File: config.mk
export PLATFORM = asap7
export DESIGN_NAME = multicycle_ctrl_flat
export DESIGN_NICKNAME = d
export VERILOG_FILES = /design/src/rtl/mc_ctrl_pkg.sv /design/src/rtl/multicycle_ctrl_if.sv /design/src/rtl/mc_cond_unit.sv /design/src/rtl/multicycle_ctrl.sv /design/src/flat_wrapper.sv
export SDC_FILE = /design/constraint.sdc
export NUM_CORES = 1
export LEC_CHECK = 0
export BUFFER_PORTS_ARGS = -buffer_cell BUFx2_ASAP7_75t_R
export CORE_MARGIN = 1
export CORE_UTILIZATION = 48
export CORNER = WC
export CTS_CLUSTER_DIAMETER = 30
export DETAILED_ROUTE_END_ITERATION = 10
export GPL_TIMING_DRIVEN = 0
export PLACE_DENSITY = 0.84
export SYNTH_ARGS = -nofsm -noshare
export SYNTH_HDL_FRONTEND = slang
export SYNTH_SLANG_ARGS = --single-unit
File: constraint.sdc
# times in ps, capacitances in fF
create_clock -name clk -period 570 [get_ports clk]
set_clock_uncertainty 20 [all_clocks]
set_input_delay 57 -clock clk [delete_from_list [all_inputs] [get_ports clk]]
set_output_delay 57 -clock clk [all_outputs]
set_load 0.5 [all_outputs]
File: src/rtl/mc_ctrl_pkg.sv
// mc_ctrl_pkg: shared state, select and condition encodings for the multicycle control unit
package mc_ctrl_pkg;
    typedef enum logic [3:0] {
        FETCH, DECODE, MEMADR, MEMREAD, MEMWB, MEMWRITE, EXECUTER, EXECUTEI, ALUWB, BRANCH
    } state_t;
    localparam logic [3:0] ALU_ADD = 4'b0000;
    localparam logic [3:0] ALU_SUB = 4'b0001;
    localparam logic [3:0] ALU_AND = 4'b0010;
    localparam logic [3:0] ALU_ORR = 4'b0011;
    localparam logic [1:0] SRCA_REG = 2'b00;
    localparam logic [1:0] SRCA_PC = 2'b01;
    localparam logic [1:0] SRCB_REG = 2'b00;
    localparam logic [1:0] SRCB_IMM = 2'b01;
    localparam logic [1:0] SRCB_FOUR = 2'b10;
    localparam logic [1:0] RES_ALUOUT = 2'b00;
    localparam logic [1:0] RES_DATA = 2'b01;
    localparam logic [1:0] RES_ALU = 2'b10;
    localparam logic [1:0] IMM_8 = 2'b00;
    localparam logic [1:0] IMM_12 = 2'b01;
    localparam logic [1:0] IMM_24 = 2'b10;
    localparam logic [1:0] OP_DP = 2'b00;
    localparam logic [1:0] OP_MEM = 2'b01;
    localparam logic [1:0] OP_BR = 2'b10;
    localparam logic [3:0] CMD_AND = 4'b0000;
    localparam logic [3:0] CMD_SUB = 4'b0010;
    localparam logic [3:0] CMD_ADD = 4'b0100;
    localparam logic [3:0] CMD_CMP = 4'b1010;
    localparam logic [3:0] CMD_ORR = 4'b1100;
    localparam logic [3:0] COND_EQ = 4'b0000;
    localparam logic [3:0] COND_NE = 4'b0001;
    localparam logic [3:0] COND_CS = 4'b0010;
    localparam logic [3:0] COND_CC = 4'b0011;
    localparam logic [3:0] COND_MI = 4'b0100;
    localparam logic [3:0] COND_PL = 4'b0101;
    localparam logic [3:0] COND_VS = 4'b0110;
    localparam logic [3:0] COND_VC = 4'b0111;
    localparam logic [3:0] COND_HI = 4'b1000;
    localparam logic [3:0] COND_LS = 4'b1001;
    localparam logic [3:0] COND_GE = 4'b1010;
    localparam logic [3:0] COND_LT = 4'b1011;
    localparam logic [3:0] COND_GT = 4'b1100;
    localparam logic [3:0] COND_LE = 4'b1101;
    localparam logic [3:0] COND_AL = 4'b1110;
    localparam logic [3:0] COND_NV = 4'b1111;
endpackage

File: src/rtl/multicycle_ctrl_if.sv
// multicycle_ctrl_if: instruction/flag inputs and datapath controls between control unit and datapath
interface multicycle_ctrl_if;
    logic [19:0] Instr;
    logic [3:0] ALUFlags;
    logic PCWrite;
    logic MemWrite;
    logic RegWrite;
    logic IRWrite;
    logic AdrSrc;
    logic [1:0] RegSrc;
    logic [1:0] ALUSrcA;
    logic [1:0] ALUSrcB;
    logic [1:0] ResultSrc;
    logic [1:0] ImmSrc;
    logic [3:0] ALUControl;
    modport master (
        input Instr, ALUFlags,
        output PCWrite, MemWrite, RegWrite, IRWrite, AdrSrc, RegSrc,
        output ALUSrcA, ALUSrcB, ResultSrc, ImmSrc, ALUControl
    );
    modport slave (
        output Instr, ALUFlags,
        input PCWrite, MemWrite, RegWrite, IRWrite, AdrSrc, RegSrc,
        input ALUSrcA, ALUSrcB, ResultSrc, ImmSrc, ALUControl
    );
endinterface

File: src/rtl/mc_cond_unit.sv
// mc_cond_unit: NZCV flags register, condition evaluation and gating of write requests
module mc_cond_unit
    import mc_ctrl_pkg::*;
(
    input logic clk,
    input logic reset,
    input logic [3:0] cond,
    input logic [3:0] alu_flags,
    input logic flag_req,
    input logic hold,
    input logic pc_uncond,
    input logic pc_req,
    input logic reg_req,
    input logic mem_req,
    output logic pc_write,
    output logic reg_write,
    output logic mem_write
);
    logic [3:0] flags;
    logic n, z, c, v, cond_ex, cond_q, gate;
    assign {n, z, c, v} = flags;
    // condition code evaluated against the flags register
    always_comb begin
        cond_ex = 1'b0;
        case (cond)
            COND_EQ: cond_ex = z;
            COND_NE: cond_ex = ~z;
            COND_CS: cond_ex = c;
            COND_CC: cond_ex = ~c;
            COND_MI: cond_ex = n;
            COND_PL: cond_ex = ~n;
            COND_VS: cond_ex = v;
            COND_VC: cond_ex = ~v;
            COND_HI: cond_ex = c & ~z;
            COND_LS: cond_ex = ~c | z;
            COND_GE: cond_ex = n == v;
            COND_LT: cond_ex = n != v;
            COND_GT: cond_ex = ~z & (n == v);
            COND_LE: cond_ex = z | (n != v);
            COND_AL: cond_ex = 1'b1;
            default: cond_ex = 1'b0;
        endcase
    end
    // flags load on a passing flag-setting execute; cond_q keeps the pre-update verdict for writeback
    always_ff @(posedge clk or posedge reset) begin
        if (reset) begin
            flags <= 4'b0000;
            cond_q <= 1'b0;
        end else begin
            cond_q <= cond_ex;
            if (flag_req && cond_ex) flags <= alu_flags;
        end
    end
    assign gate = hold ? cond_q : cond_ex;
    assign pc_write = ~reset & (pc_uncond | (pc_req & gate));
    assign reg_write = ~reset & reg_req & gate;
    assign mem_write = ~reset & mem_req & gate;
endmodule

File: src/rtl/multicycle_ctrl.sv
// multicycle_ctrl: main FSM and instruction decode for the multicycle ARM core
module multicycle_ctrl
    import mc_ctrl_pkg::*;
(
    input logic clk,
    input logic reset,
    multicycle_ctrl_if.master bus
);
    state_t state, state_nx, dec_nx;
    logic [3:0] cond, cmd, rd, alu_dec, alu_ctl;
    logic [1:0] op, src_a, src_b, res_src;
    logic [5:0] funct;
    logic s, is_cmp, dp_ok, mem_ok, br_ok, rd15, unused_rn;
    logic irw, pc_uncond, pc_req, reg_req, mem_req, flag_req, hold, adr_src;
    assign cond = bus.Instr[19:16];
    assign op = bus.Instr[15:14];
    assign funct = bus.Instr[13:8];
    assign unused_rn = ^bus.Instr[7:4];
    assign rd = bus.Instr[3:0];
    assign cmd = funct[4:1];
    assign s = funct[0];
    assign rd15 = rd == 4'hf;
    assign is_cmp = cmd == CMD_CMP;
    assign dp_ok = cmd == CMD_ADD || cmd == CMD_SUB || cmd == CMD_AND || cmd == CMD_ORR || (is_cmp && s);
    assign mem_ok = funct[5:1] == 5'b01100;
    assign br_ok = funct[5:4] == 2'b10;
    assign alu_dec = cmd == CMD_ORR ? ALU_ORR : cmd == CMD_AND ? ALU_AND :
                     (cmd == CMD_SUB || is_cmp) ? ALU_SUB : ALU_ADD;
    assign dec_nx = op == OP_DP ? (dp_ok ? (funct[5] ? EXECUTEI : EXECUTER) : FETCH) :
                    op == OP_MEM ? (mem_ok ? MEMADR : FETCH) :
                    op == OP_BR ? (br_ok ? BRANCH : FETCH) : FETCH;
    // state register
    always_ff @(posedge clk or posedge reset) begin
        if (reset) state <= FETCH;
        else state <= state_nx;
    end
    // next state and Moore control requests
    always_comb begin
        state_nx = FETCH;
        irw = 1'b0;
        pc_uncond = 1'b0;
        pc_req = 1'b0;
        reg_req = 1'b0;
        mem_req = 1'b0;
        flag_req = 1'b0;
        hold = 1'b0;
        adr_src = 1'b0;
        src_a = SRCA_REG;
        src_b = SRCB_REG;
        res_src = RES_ALUOUT;
        alu_ctl = ALU_ADD;
        case (state)
            FETCH: begin
                state_nx = DECODE;
                irw = 1'b1;
                pc_uncond = 1'b1;
                src_a = SRCA_PC;
                src_b = SRCB_FOUR;
                res_src = RES_ALU;
            end
            DECODE: begin
                state_nx = dec_nx;
                src_a = SRCA_PC;
                src_b = SRCB_FOUR;
                res_src = RES_ALU;
            end
            MEMADR: begin
                state_nx = s ? MEMREAD : MEMWRITE;
                src_b = SRCB_IMM;
            end
            MEMREAD: begin
                state_nx = MEMWB;
                adr_src = 1'b1;
            end
            MEMWB: begin
                res_src = RES_DATA;
                reg_req = 1'b1;
                pc_req = rd15;
            end
            MEMWRITE: begin
                adr_src = 1'b1;
                mem_req = 1'b1;
            end
            EXECUTER, EXECUTEI: begin
                state_nx = ALUWB;
                src_b = state == EXECUTEI ? SRCB_IMM : SRCB_REG;
                alu_ctl = alu_dec;
                flag_req = s;
            end
            ALUWB: begin
                hold = 1'b1;
                reg_req = ~is_cmp;
                pc_req = rd15 & ~is_cmp;
            end
            BRANCH: begin
                src_b = SRCB_IMM;
                res_src = RES_ALU;
                pc_req = 1'b1;
            end
            default: state_nx = FETCH;
        endcase
    end
    mc_cond_unit u_cond (
        .clk(clk),
        .reset(reset),
        .cond(cond),
        .alu_flags(bus.ALUFlags),
        .flag_req(flag_req),
        .hold(hold),
        .pc_uncond(pc_uncond),
        .pc_req(pc_req),
        .reg_req(reg_req),
        .mem_req(mem_req),
        .pc_write(bus.PCWrite),
        .reg_write(bus.RegWrite),
        .mem_write(bus.MemWrite)
    );
    assign bus.IRWrite = ~reset & irw;
    assign bus.AdrSrc = ~reset & adr_src;
    assign bus.RegSrc = reset ? 2'b00 : {op == OP_MEM && !s, op == OP_BR};
    assign bus.ImmSrc = reset ? 2'b00 : op;
    assign bus.ALUSrcA = reset ? 2'b00 : src_a;
    assign bus.ALUSrcB = reset ? 2'b00 : src_b;
    assign bus.ResultSrc = reset ? 2'b00 : res_src;
    assign bus.ALUControl = reset ? 4'b0000 : alu_ctl;
endmodule

File: src/flat_wrapper.sv
// flat-port wrapper written by rule: the top's interface ports become plain ports
module multicycle_ctrl_flat import mc_ctrl_pkg::*;
  (clk, reset, bus_Instr, bus_ALUFlags, bus_PCWrite, bus_MemWrite, bus_RegWrite, bus_IRWrite, bus_AdrSrc, bus_RegSrc, bus_ALUSrcA, bus_ALUSrcB, bus_ResultSrc, bus_ImmSrc, bus_ALUControl);
  multicycle_ctrl_if bus_i ();
  input logic clk;
  input logic reset;
  input wire logic [$bits(bus_i.Instr)-1:0] bus_Instr;
  input wire logic [$bits(bus_i.ALUFlags)-1:0] bus_ALUFlags;
  output wire logic [$bits(bus_i.PCWrite)-1:0] bus_PCWrite;
  output wire logic [$bits(bus_i.MemWrite)-1:0] bus_MemWrite;
  output wire logic [$bits(bus_i.RegWrite)-1:0] bus_RegWrite;
  output wire logic [$bits(bus_i.IRWrite)-1:0] bus_IRWrite;
  output wire logic [$bits(bus_i.AdrSrc)-1:0] bus_AdrSrc;
  output wire logic [$bits(bus_i.RegSrc)-1:0] bus_RegSrc;
  output wire logic [$bits(bus_i.ALUSrcA)-1:0] bus_ALUSrcA;
  output wire logic [$bits(bus_i.ALUSrcB)-1:0] bus_ALUSrcB;
  output wire logic [$bits(bus_i.ResultSrc)-1:0] bus_ResultSrc;
  output wire logic [$bits(bus_i.ImmSrc)-1:0] bus_ImmSrc;
  output wire logic [$bits(bus_i.ALUControl)-1:0] bus_ALUControl;
  assign bus_i.Instr = bus_Instr;
  assign bus_i.ALUFlags = bus_ALUFlags;
  assign bus_PCWrite = bus_i.PCWrite;
  assign bus_MemWrite = bus_i.MemWrite;
  assign bus_RegWrite = bus_i.RegWrite;
  assign bus_IRWrite = bus_i.IRWrite;
  assign bus_AdrSrc = bus_i.AdrSrc;
  assign bus_RegSrc = bus_i.RegSrc;
  assign bus_ALUSrcA = bus_i.ALUSrcA;
  assign bus_ALUSrcB = bus_i.ALUSrcB;
  assign bus_ResultSrc = bus_i.ResultSrc;
  assign bus_ImmSrc = bus_i.ImmSrc;
  assign bus_ALUControl = bus_i.ALUControl;
  multicycle_ctrl u_core (.clk(clk), .reset(reset), .bus(bus_i));
endmodule
Word level (Yosys, flattened, before mapping)
Index checks and enable logic that the tools add are counted.

word-level totals
  word-level logic and storage cells = 107
  flip-flop bits (word level) = 9
  output and inout bits = 19
  input port bits = 26

cells by class
  reduce and logical (&&, ||, !) cells = 18
  equality and inequality tests = 34
  mux-type cells = 32
  bitwise gates (word level) = 20

operator list
  cell                  number
  $eq A4 B4 Y1 const B  12
  $eq A4 B3 Y1 const B  9
  $mux W4               9
  $eq A4 B2 Y1 const B  5
  $pmux W4 S5           1
  $pmux W1 S15          1
  $logic_not A4 Y1      3
  $and A1 B1 Y1         11
  $mux W1               11
  $mux W2               5
  $eq A4 B1 Y1 const B  2
  $reduce_or A2 Y1      4
  $not A1 Y1            6
  $pmux W2 S3           1
  $eq A5 B4 Y1 const B  1
  $logic_or A1 B1 Y1    5
  $eq A2 B2 Y1 const B  2
  $pmux W2 S2           1
  $logic_and A1 B1 Y1   3
  $mux W3               1
  $or A1 B1 Y1          3
  $pmux W1 S3           1
  $reduce_or A3 Y1      1
  $eq A2 B1 Y1 const B  1
  5 further kinds       5

Longest topological paths before layout
Gate-level depths: netlist of the first run.

  depth after elaboration = 8
  gate-level depth with buffers = 6
  depth with buffers taken out = 6

Hierarchy
From an unflattened synthesis of the first run, not the netlist that was laid out.

unflattened totals
  cell total of the unflattened synthesis = 131
  area total of the unflattened synthesis = 14.711 µm²

by module, submodules not included
  module           cells each  area each (µm²)  sequential area each (µm²)  times used
  multicycle_ctrl  80          8.340            1.516                       1
  mc_cond_unit     51          6.371            1.895                       1

Least setup slack after synthesis of the first run
Ideal clock, no wire load.

  kind = register -> output
  start = register u_core.u_cond.flags[0]
  end = output bus_MemWrite
  slack = 97.0 ps
  path buffers = 0
  cell stages (with the launch flop) = 7
  arrival = 396.0 ps
  data required time = 493.0 ps
  cell sequence = DFFASRHQNx1 -> XOR2x2 -> OA21x2 -> OA211x2 -> OR3x2 -> NAND3x1 -> AND4x2

on the way
  word-level cells in the longest chain between the ends = 5
  elaborated cells between the ends (all ways) = 8
  classes of those cells = eq/ne (2); mux (2); bitwise (4)

ends and longest elaborated chain
  what                                           line                                    text
  start, declared                                mc_cond_unit.sv:19                      logic [3:0] flags;
  start signal, assigned                         mc_cond_unit.sv:51                      if (flag_req && cond_ex) flags <= alu_flags;
  $ne A1 B1 Y1 or $eq A1 B1 Y1 (tied branches)   -
  $or A1 B1 Y1 or $and A1 B1 Y1 (tied branches)  mc_cond_unit.sv:39, mc_cond_unit.sv:38
  $pmux W1 S15 (*)                               mc_cond_unit.sv:25                      case (cond)
  $mux W1 (*)                                    mc_cond_unit.sv:54                      assign gate = hold ? cond_q : cond_ex;
  $and A1 B1 Y1 (*)                              mc_cond_unit.sv:57                      assign mem_write = ~reset & mem_req & gate;
  end, declared                                  flat_wrapper.sv:10                      output wire logic [$bits(bus_i.MemWrite)-1:0] bus_MemWrite;

Every way passes the cells marked *; elsewhere a longest branch is shown, timed or not.

Worst setup path in the final report of the first run
Ends and elaborated chain as after synthesis.

==> flow_summary.toml, run 1 <==
[timing]
tightest_slew_ps = 105
hold_ws_ps = 13.2
period_share_pct = 97.0
rsz0062_at_grt = "false"
tns_ps = 0
hold_violations = 0
drv_slew = 0
max_slew_margin_pct = 67.2
finalSetupViolCount = 0
period_needed_ps = 553
fmax_ghz = 1.81

[die]
num_rows = 18
start_util_pct = 51.4
core_um2 = 24.9
die_y_um = 7.17
die_x_um = 7.17
die_area_um2 = 51.4
io_pins = 45

[clock_tree]
insertion_delay_ps = 56
htreeDepth = 1
cts_made_buffers = 3
cts.sinks = 9
cts_tree = "done"
clk_pin_slew_ps = 27
cts_buffer_depth = 2
cts-root-buf = "BUFx2"
ctsHoldBuffers = 0

[global_routing]
grt_pass1_vias = 1160
grt_pass1_wl_um = 487
grt-ovfl-total = 0
grt_max_degree = 19
grt_use_total_pct = 7.22

[power]
powerDensity_mw_per_mm2 = 3000
total_leakage_power_nw = 200
peakVddDrop_mv = 1.43

[setup_path]
path_delay_family = "simple AND/OR/NAND/NOR gates"
end_kind = "output pin"
slowest_delay_ps = 101
path_cells = "XOR2x2 > OA21x2 > OA211x2 > OR3x2 > NAND3x2 > AND4x2 > BUFx2"
cp.arrival_ps = 476
cp.buffers_inverters = 1
crit_slowest_cell = "DFFASRHQNx1"
crit_path_max_fanout = 3
cp-start-kind = "flop"
worstPathRequired_ps = 493
path_class = "reg2out"

[final_layout]
diodes = 0
final_nets = 192
layout-drive-gt1-share_pct = 44.8
synthToLayoutAreaGrowth_pct = 37.7
fin_util_pct = 70.8

[route]
via_per_inst = 6.11
ant_nets = 0
via_count = 1228
wl_um = 292
drc = 0
first_pass_iters = 2
drt-wirelength-per-cell_um = 1.45
drt_iter0_drc = 18

[placement]
io_buffer_count = 37
dpl.hpwl_um = 240
place.gp.congestion = 0.497

[synthesis]
synth.distinct_cells = 31
synth_flop_cell = "DFFASRHQNx1"
syn_area_per_cell_um2 = 0.115
yosys_register_bits = 9
synth-warning-count = 1
synth-async-reset-ratio_pct = 100
synthCells = 111
syn-cell-area_um2 = 12.8
ys_seq_area_share_pct = 26.6

[outcome]
outcome = "finished clean"

[hold_path]
holdCritPathClass = "in2reg"

[run]
cap_violations = 0
## cell families after synthesis
kind of cell,share of synthesized area (%)
DFF,26.6
xor gates and xnor gates,5.01
AOI/OAI and AO/OA,22.2
buffers and inverters,9.78
other,0.683
and+or+nand+nor,35.7
## sequential cells by signal (all words and copies together), names as in the netlist
name	cells
u_core.state	4
u_core.u_cond.cond_q	1
u_core.u_cond.flags	4
## synthesized netlist by cell type, types with 2 or more instances
library cell	instances	share of area, %
AND4x1	6	4.8
AND2x2	6	4.1
INVx1	17	5.8
AOI22x1	4	4.6
AND4x2	2	1.8
OR2x2	2	1.4
AOI21x1	2	1.8
XOR2x2	3	3.8
OA211x2	2	1.8
AO21x1	8	5.5
OA21x2	2	1.6
DFFASRHQNx1	9	27
NAND2x1	6	4.1
NOR2x1	6	4.1
OR4x1	4	3.2
BUFx2	7	4.0
OR3x1	3	2.0
AND3x1	9	6.1
## layout by cell type, fill, tap and decap left out, drive strengths merged, types with 4 or more instances in the layout
cell,instances
DFFASRHQN,9
OR3,4
INV,17
NOR2,6
TIEHI,9
AND4,8
AO21,9
AND3,9
NAND2,7
BUF,51
AND2,6
AOI22,4
OR4,4
## worst paths after layout
kind,end,slack (ps),cells past startpoint,from
worst min-delay path,u_core.u_cond.flags[3],13,3,bus_ALUFlags[3]
worst min register to register,u_core.u_cond.flags[1],68,1,u_core.u_cond.flags[1]
max in group asynchronous,u_core.u_cond.flags[3],459,3,reset
worst max register to register,u_core.u_cond.flags[3],96,7,u_core.u_cond.flags[0]
min in group asynchronous,u_core.u_cond.flags[1],36,3,reset
worst max-delay path,bus_MemWrite,17,7,u_core.u_cond.flags[0]
## what timing repair did
item,CTS,global route
pin swaps,0,2
setup endpoints to repair,2,2
gates resized for setup,0,1
setup buffers,2,1
## power breakdown
group          leakage [nW]  internal (mW)  switching, mW
logic                   174         0.0135         0.0122
registers              22.8         0.0142        0.00240
clock network          3.77        0.00551        0.00489
total                   200         0.0332         0.0194
## layout make-up
class	instances	area, µm²
fill	133	7.29
tie	12	0.525
buffer	7	0.510
timing repair buffer	40	2.92
tap	36	1.05
clock buffer	4	0.292
sequential	9	3.41
multi-input combinational	76	8.19
inverter	17	0.744
## through the flow
step / cell area (µm²) / setup slack, ps / std cells / total power, mW
2_1_floorplan: 13.3 / 97.0 / 121 / 0.0343
3_3_place_gp: 17.0 / 58.9 / 194 / 0.0413
3_5_place_dp: 17.0 / 51.0 / 194 / 0.0419
4_1_cts: 17.4 / 4.12 / 200 / 0.0523
5_1_grt: 17.6 / 9.04 / 201 / 0.0547
6_report: 17.6 / 17.3 / 201 / 0.0529
## worst reg2reg max path, stage by stage (launching register included)
cell	delay, ps
DFFASRHQNx1	101
XOR2x2	53
OA21x2	36
OA211x2	51
OR3x2	62
BUFx2	41
AO21x2	53
AOI22x1	26
## per-layer routing
layer	up-vias	global-route usage (%)	wire length, µm
M2	624	16.7	103
M7	-	0	0
M6	0	0	0
M1	478	-	-
M4	24	1.99	35
M5	0	3.30	20
M3	102	13.5	132
Note: power is estimated with default switching activity, not from simulation.
==> run 2, diff against run 1 <==
--- a/config.mk
+++ b/config.mk
@@ -7,12 +7,15 @@
 export LEC_CHECK = 0
 export BUFFER_PORTS_ARGS = -buffer_cell BUFx2_ASAP7_75t_R
 export CORE_MARGIN = 1
-export CORE_UTILIZATION = 48
+export CORE_UTILIZATION = 50
 export CORNER = WC
 export CTS_CLUSTER_DIAMETER = 30
 export DETAILED_ROUTE_END_ITERATION = 10
 export GPL_TIMING_DRIVEN = 0
+export HOLD_SLACK_MARGIN = 2.0
 export PLACE_DENSITY = 0.84
 export SYNTH_ARGS = -nofsm -noshare
 export SYNTH_HDL_FRONTEND = slang
+export SYNTH_HIERARCHICAL = 1
+export SYNTH_MINIMUM_KEEP_SIZE = 0
 export SYNTH_SLANG_ARGS = --single-unit
==> flow_summary.toml, run 2 <==
[outcome]
outcome = "finished clean"

[route]
via_count = 1389
first_pass_iters = 2
drt-wirelength-per-cell_um = 1.34
dr_wl_m4_um = 35
wirelength_m2_um = 104
wl_m3_um = 144
via_per_inst = 6.09
wl_um = 306
drt_iter0_drc = 17
ant_nets = 0
drc = 0

[synthesis]
synthCells = 131
syn-cell-area_um2 = 14.7
synth.distinct_cells = 36
yosysTopAreaCell = "DFFASRHQNx1"
synth_flop_cell = "DFFASRHQNx1"
synth_top_area_share_pct = 23.2
synth-async-reset-ratio_pct = 100
ys_seq_area_share_pct = 23.2
synth_most_common_cell = "INVx1"
synth_xor_area_share_pct = 3.37
synth-warning-count = 34
synthTopCellsByArea = "DFFASRHQNx1 23%, AND3x1 6.5%, OA211x2 6.3%, INVx1 5.6%, NOR2x1 4.2%"
synth-simple-area-share_pct = 36.5
synth_compound_area_share_pct = 22.4
yosys_register_bits = 9
synth_common_cells = "19 x INVx1, 11 x AND3x1, 9 x DFFASRHQNx1"
synth_comb_area_leader = "simple AND/OR/NAND/NOR gates"
syn_area_per_cell_um2 = 0.112
synthAdderAreaFrac_pct = 0

[setup_path]
path_cells = "INVx1 > OA211x2 > OR5x1 > OA211x2 > OA211x2 > OA21x2 > BUFx3"
path_class = "reg2out"
cp_common_cell = "OA211x2"
cp-start-kind = "flop"
rrSetupSlack_ps = 102
r2r_cells = 7
r2r-end = "u_core/u_cond/flags[0]"
slowest_delay_ps = 95
crit_path_max_fanout = 4
crit_slowest_cell = "DFFASRHQNx1"
end_kind = "output pin"
cp.arrival_ps = 486
r2r_start = "u_core/u_cond/flags[3]"
worstPathRequired_ps = 493

[die]
core_um2 = 27.4
die_area_um2 = 55.1
die_x_um = 7.42
io_pins = 45
num_rows = 19
start_util_pct = 53.6
die_y_um = 7.42

[clock_tree]
cts_tree = "done"
htreeDepth = 1
clk_pin_slew_ps = 25
cts_buffer_depth = 2
insertion_delay_ps = 57
cts.sinks = 9
cts_made_buffers = 3
cts-root-buf = "BUFx2"

[timing]
period_share_pct = 98.7
max_slew_margin_pct = 70.4
tns_ps = 0
period_needed_ps = 563
tightest_slew_ps = 94.6
rsz0062_at_grt = "true"
finalSetupViolCount = 0
drv_slew = 0
hold_violations = 0
fmax_ghz = 1.78

[global_routing]
grt_pass1_vias = 1339
grt_max_degree = 13
grt_use_total_pct = 7.09
grt_pass1_wl_um = 538
grt-ovfl-total = 0

[final_layout]
largest_registers = "u_core/state (4), u_core/u_cond/flags (4), u_core/u_cond/cond_q (1)"
fillCellCount = 156
final_nets = 217
layout_common_cells = "54 x BUFx2, 19 x INVx1, 10 x AND3x1"
diodes = 0
synthToLayoutAreaGrowth_pct = 35.3
layout-drive-gt1-share_pct = 48.9
final_common_cell = "BUFx2"

[hold_path]
holdCritStartpoint = "bus_ALUFlags[1]"
min_path_cells = 3
min_to = "u_core/u_cond/flags[1]"
holdCritPathClass = "in2reg"

[power]
peakVddDrop_mv = 1.65
total_leakage_power_nw = 234
totalPowerFinal_uw = 66.4
powerDensity_mw_per_mm2 = 3340

[placement]
place.gp.congestion = 0.490
dpl.hpwl_um = 257
io_buffer_count = 37

[run]
cap_violations = 0
## run 2: per-layer routing
layer | up-vias | part of all wire [%] | GRT usage (%)
M4 | 23 | 11 | 1.96
M2 | 701 | 34 | 14.5
M5 | 0 | 6.9 | 4.29
M3 | 103 | 47 | 13.9
M1 | 562 | - | -
M7 | - | 0 | 0
M6 | 0 | 0 | 0
## run 2: how the worst max path moves through the flow
| stage | startpoint | endpoint | slack (ps) | cells past startpoint |
|---|---|---|---|---|
| floorplan | u_core/state[3] | bus_PCWrite | 79 | 7 |
| global placement | u_core/state[3] | bus_PCWrite | 40 | 8 |
| detailed placement | u_core/state[3] | bus_PCWrite | 39 | 8 |
| CTS | u_core/u_cond/flags[0] | bus_PCWrite | 4 | 7 |
| global route | u_core/u_cond/flags[0] | bus_PCWrite | -5 | 7 |
| finish | u_core/u_cond/flags[2] | bus_PCWrite | 7 | 7 |
## run 2: where the power goes
group          switching [mW]  internal (mW)  leakage, nW  total (mW)
clock network         0.00481        0.00550         3.77      0.0103
registers             0.00165         0.0155         22.3      0.0172
logic                  0.0179         0.0207          208      0.0388
## run 2: repair_timing
item | CTS | global route
gates resized for setup | 0 | 2
hold buffers | 1 | 0
endpoints found under the setup margin | 1 | 1
hold endpoints to repair | 4 | 0
setup buffers | 8 | 0
pin swaps | 1 | 0
## run 2: kinds of logic (layout without fill, tap and decap cells)
family,count (synthesis),count (layout)
XOR/XNOR,3,3
other,3,12
buffers and inverters,33,83
flip-flops,9,9
AND/OR/NAND/NOR,55,55
AO/OA/AOI/OAI,28,28
## run 2: metrics by stage
step | hold WS (ps) | instances | setup WS (ps) | area, µm² | utilization [%]
2_1_floorplan | 21.9 | 140 | 78.5 | 15.1 | -
3_3_place_gp | 64.7 | 215 | 40.3 | 18.9 | 69.0
3_5_place_dp | 64.9 | 215 | 38.8 | 18.9 | 69.0
4_1_cts | 12.3 | 228 | 4.36 | 19.9 | 72.5
5_1_grt | 12.5 | 228 | -5.18 | 19.9 | 72.6
6_report | 13.0 | 228 | 7.23 | 19.9 | 72.6
## run 2: final cells by class
cell class                      instances  area [µm²]  area share (%)
Multi-Input combinational cell         86        9.17            46.1
Clock buffer                            4       0.292            1.47
Timing Repair Buffer                   46        3.38            17.0
Inverter                               23        1.11            5.57
Tie cell                               12       0.525            2.64
Buffer                                 10       0.904            4.54
Sequential cell                         9        3.41            17.1
Tap cell                               38        1.11            5.57
## run 2: critical path, delay by kind of cell, from the launching register on
| family | cells | cell delay (ps) |
|---|---|---|
| AOI/OAI and AO/OA | 4 | 209 |
| buffers and inverters | 2 | 53 |
| DFF | 1 | 95 |
| and+or+nand+nor | 1 | 72 |
==> run 3, diff against run 2 <==
--- a/config.mk
+++ b/config.mk
@@ -5,9 +5,10 @@
 export SDC_FILE = /design/constraint.sdc
 export NUM_CORES = 1
 export LEC_CHECK = 0
+export ABC_AREA = 1
 export BUFFER_PORTS_ARGS = -buffer_cell BUFx2_ASAP7_75t_R
 export CORE_MARGIN = 1
-export CORE_UTILIZATION = 50
+export CORE_UTILIZATION = 52
 export CORNER = WC
 export CTS_CLUSTER_DIAMETER = 30
 export DETAILED_ROUTE_END_ITERATION = 10
==> flow_summary.toml, run 3 <==
[timing]
hold_violations = 0
fmax_ghz = 1.95
period_needed_ps = 512
rsz0062_at_grt = "false"
finalSetupViolCount = 0
max_slew_margin_pct = 59.2
period_share_pct = 89.9
setup_slack_ps = 57.5
drv_slew = 0
tns_ps = 0
tightest_slew_ps = 130
hold_ws_ps = 10.0

[route]
via_count = 1403
drc = 0
wl_um = 326
first_pass_iters = 3
wirelength_m2_um = 106
via_per_inst = 5.57
drt-wirelength-per-cell_um = 1.29
dr_wl_m4_um = 22
ant_nets = 0
drt_iter0_drc = 18
wl_m3_um = 177

[clock_tree]
ctsHoldBuffers = 0
clk_pin_slew_ps = 28
htreeDepth = 1
cts_tree = "done"
insertion_delay_ps = 56
cts_buffer_depth = 2
cts_made_buffers = 3
cts.sinks = 9
cts_resized = 0
cts_setup_buffers = 0
cts-root-buf = "BUFx2"

[synthesis]
syn_area_per_cell_um2 = 0.113
synth-async-reset-ratio_pct = 100
synth.distinct_cells = 28
synth_common_cells = "22 x NAND2x1, 20 x INVx1, 16 x NOR2x1"
yosys_register_bits = 9
synthCells = 160
synth_most_common_cell = "NAND2x1"
syn-cell-area_um2 = 18.1
synth-warning-count = 34
synth_top_area_share_pct = 18.9
yosysTopAreaCell = "DFFASRHQNx1"
synthTopCellsByArea = "DFFASRHQNx1 19%, NAND2x1 11%, OAI21x1 9.0%, AOI21x1 7.7%, NOR2x1 7.7%"
ys_seq_area_share_pct = 18.9
synth_flop_cell = "DFFASRHQNx1"

[power]
peakVddDrop_mv = 1.92
powerDensity_mw_per_mm2 = 3370
total_leakage_power_nw = 257
totalPowerFinal_uw = 76.4

[placement]
place.gp.congestion = 0.519
post-place-ws_ps = 115
placedCellCount = 248
io_buffer_count = 37
dpl.hpwl_um = 303

[final_layout]
synthToLayoutAreaGrowth_pct = 25.5
layout_common_cells = "46 x BUFx2, 22 x NAND2x1, 20 x INVx1"
fin_cells = 252
largest_registers = "u_core/state (4), u_core/u_cond/flags (4), u_core/u_cond/cond_q (1)"
layout-drive-gt1-share_pct = 41.4
diodes = 0
final_common_cell = "BUFx2"
final_nets = 237

[die]
die_y_um = 7.90
die_area_um2 = 62.3
core_um2 = 33.1
die_x_um = 7.90
io_pins = 45
start_util_pct = 54.7
num_rows = 21

[global_routing]
grt_pass1_wl_um = 557
grt_pass1_vias = 1450
grt_max_degree = 12
grt_use_total_pct = 7.01
grt-ovfl-total = 0

[setup_path]
crit_path_max_fanout = 5
cp.arrival_ps = 435
end_kind = "output pin"
path_class = "reg2out"
worstPathRequired_ps = 493
cp-start-kind = "flop"

[hold_path]
holdCritPathClass = "in2reg"

[run]
cap_violations = 0

[outcome]
outcome = "finished clean"
[run 3: changes by cell type after synthesis, sizes merged, moves of 7 or more]
cell	previous run	this run
NAND2	5	28
OR3	8	1
OAI21	1	14
OA211	8	0
NOR2	7	21
AOI21	2	12
[run 3: final timing paths]
check	depth (start not counted)	start	to	slack [ps]
worst max-delay path	8	u_core/u_cond/flags[0]	bus_PCWrite	58
worst min-delay path	3	bus_ALUFlags[2]	u_core/u_cond/flags[2]	10
worst max register to register	7	u_core/u_cond/flags[0]	u_core/u_cond/flags[1]	113
worst min register to register	1	u_core/u_cond/flags[2]	u_core/u_cond/flags[2]	71
max in group asynchronous	2	reset	u_core/u_cond/flags[1]	481
min in group asynchronous	2	reset	u_core/state[3]	11
[run 3: final cells by class]
cell class | count | area, µm²
plain buffers | 6 | 0.627
clock buffers | 4 | 0.292
fillers | 191 | 10.4
inverters | 28 | 1.43
multi-input cells | 114 | 12.5
flip-flops and latches | 9 | 3.41
well taps | 42 | 1.22
tie cells | 12 | 0.525
repair buffers | 37 | 2.70
[run 3: per-stage QoR]
step                      utilization (%)  instance area [µm²]
after global placement               67.7                 22.4
after global routing                 68.6                 22.7
after floorplan                         -                 18.5
after CTS                            68.6                 22.7
after detailed placement             67.7                 22.4
final                                68.6                 22.7
[run 3: logic make-up after synthesis]
group / count (synthesis) / synth area share (%)
other: 3 / 0.726
buffers and inverters: 34 / 11.4
AO/OA/AOI/OAI: 38 / 23.2
XOR/XNOR: 2 / 1.77
flip-flops: 9 / 18.9
AND/OR/NAND/NOR: 74 / 44.0
[run 3: critical path, cell delays in order (launching register included)]
cell and delay (ps):
DFFASRHQNx1 127, XOR2x2 73, NAND2x1 16, AOI21x1 30
NOR3x2 33, AOI21x1 30, OAI21x1 21, AOI21x1 18
BUFx2 30
[run 3: metal layers]
metal	GRT usage (%)	part of all wire [%]
M7	0	0
M6	0	0
M5	2.64	6.1
M4	2.27	6.7
M3	16.8	54
M2	12.2	33
[run 3: report_power, final]
part	internal, mW	switching (mW)	leakage (nW)	total, mW
clock	0.00551	0.00503	3.77	0.0105
combinational	0.0186	0.0258	231	0.0446
sequential	0.0161	0.00502	22.3	0.0212
total	0.0403	0.0358	257	0.0764
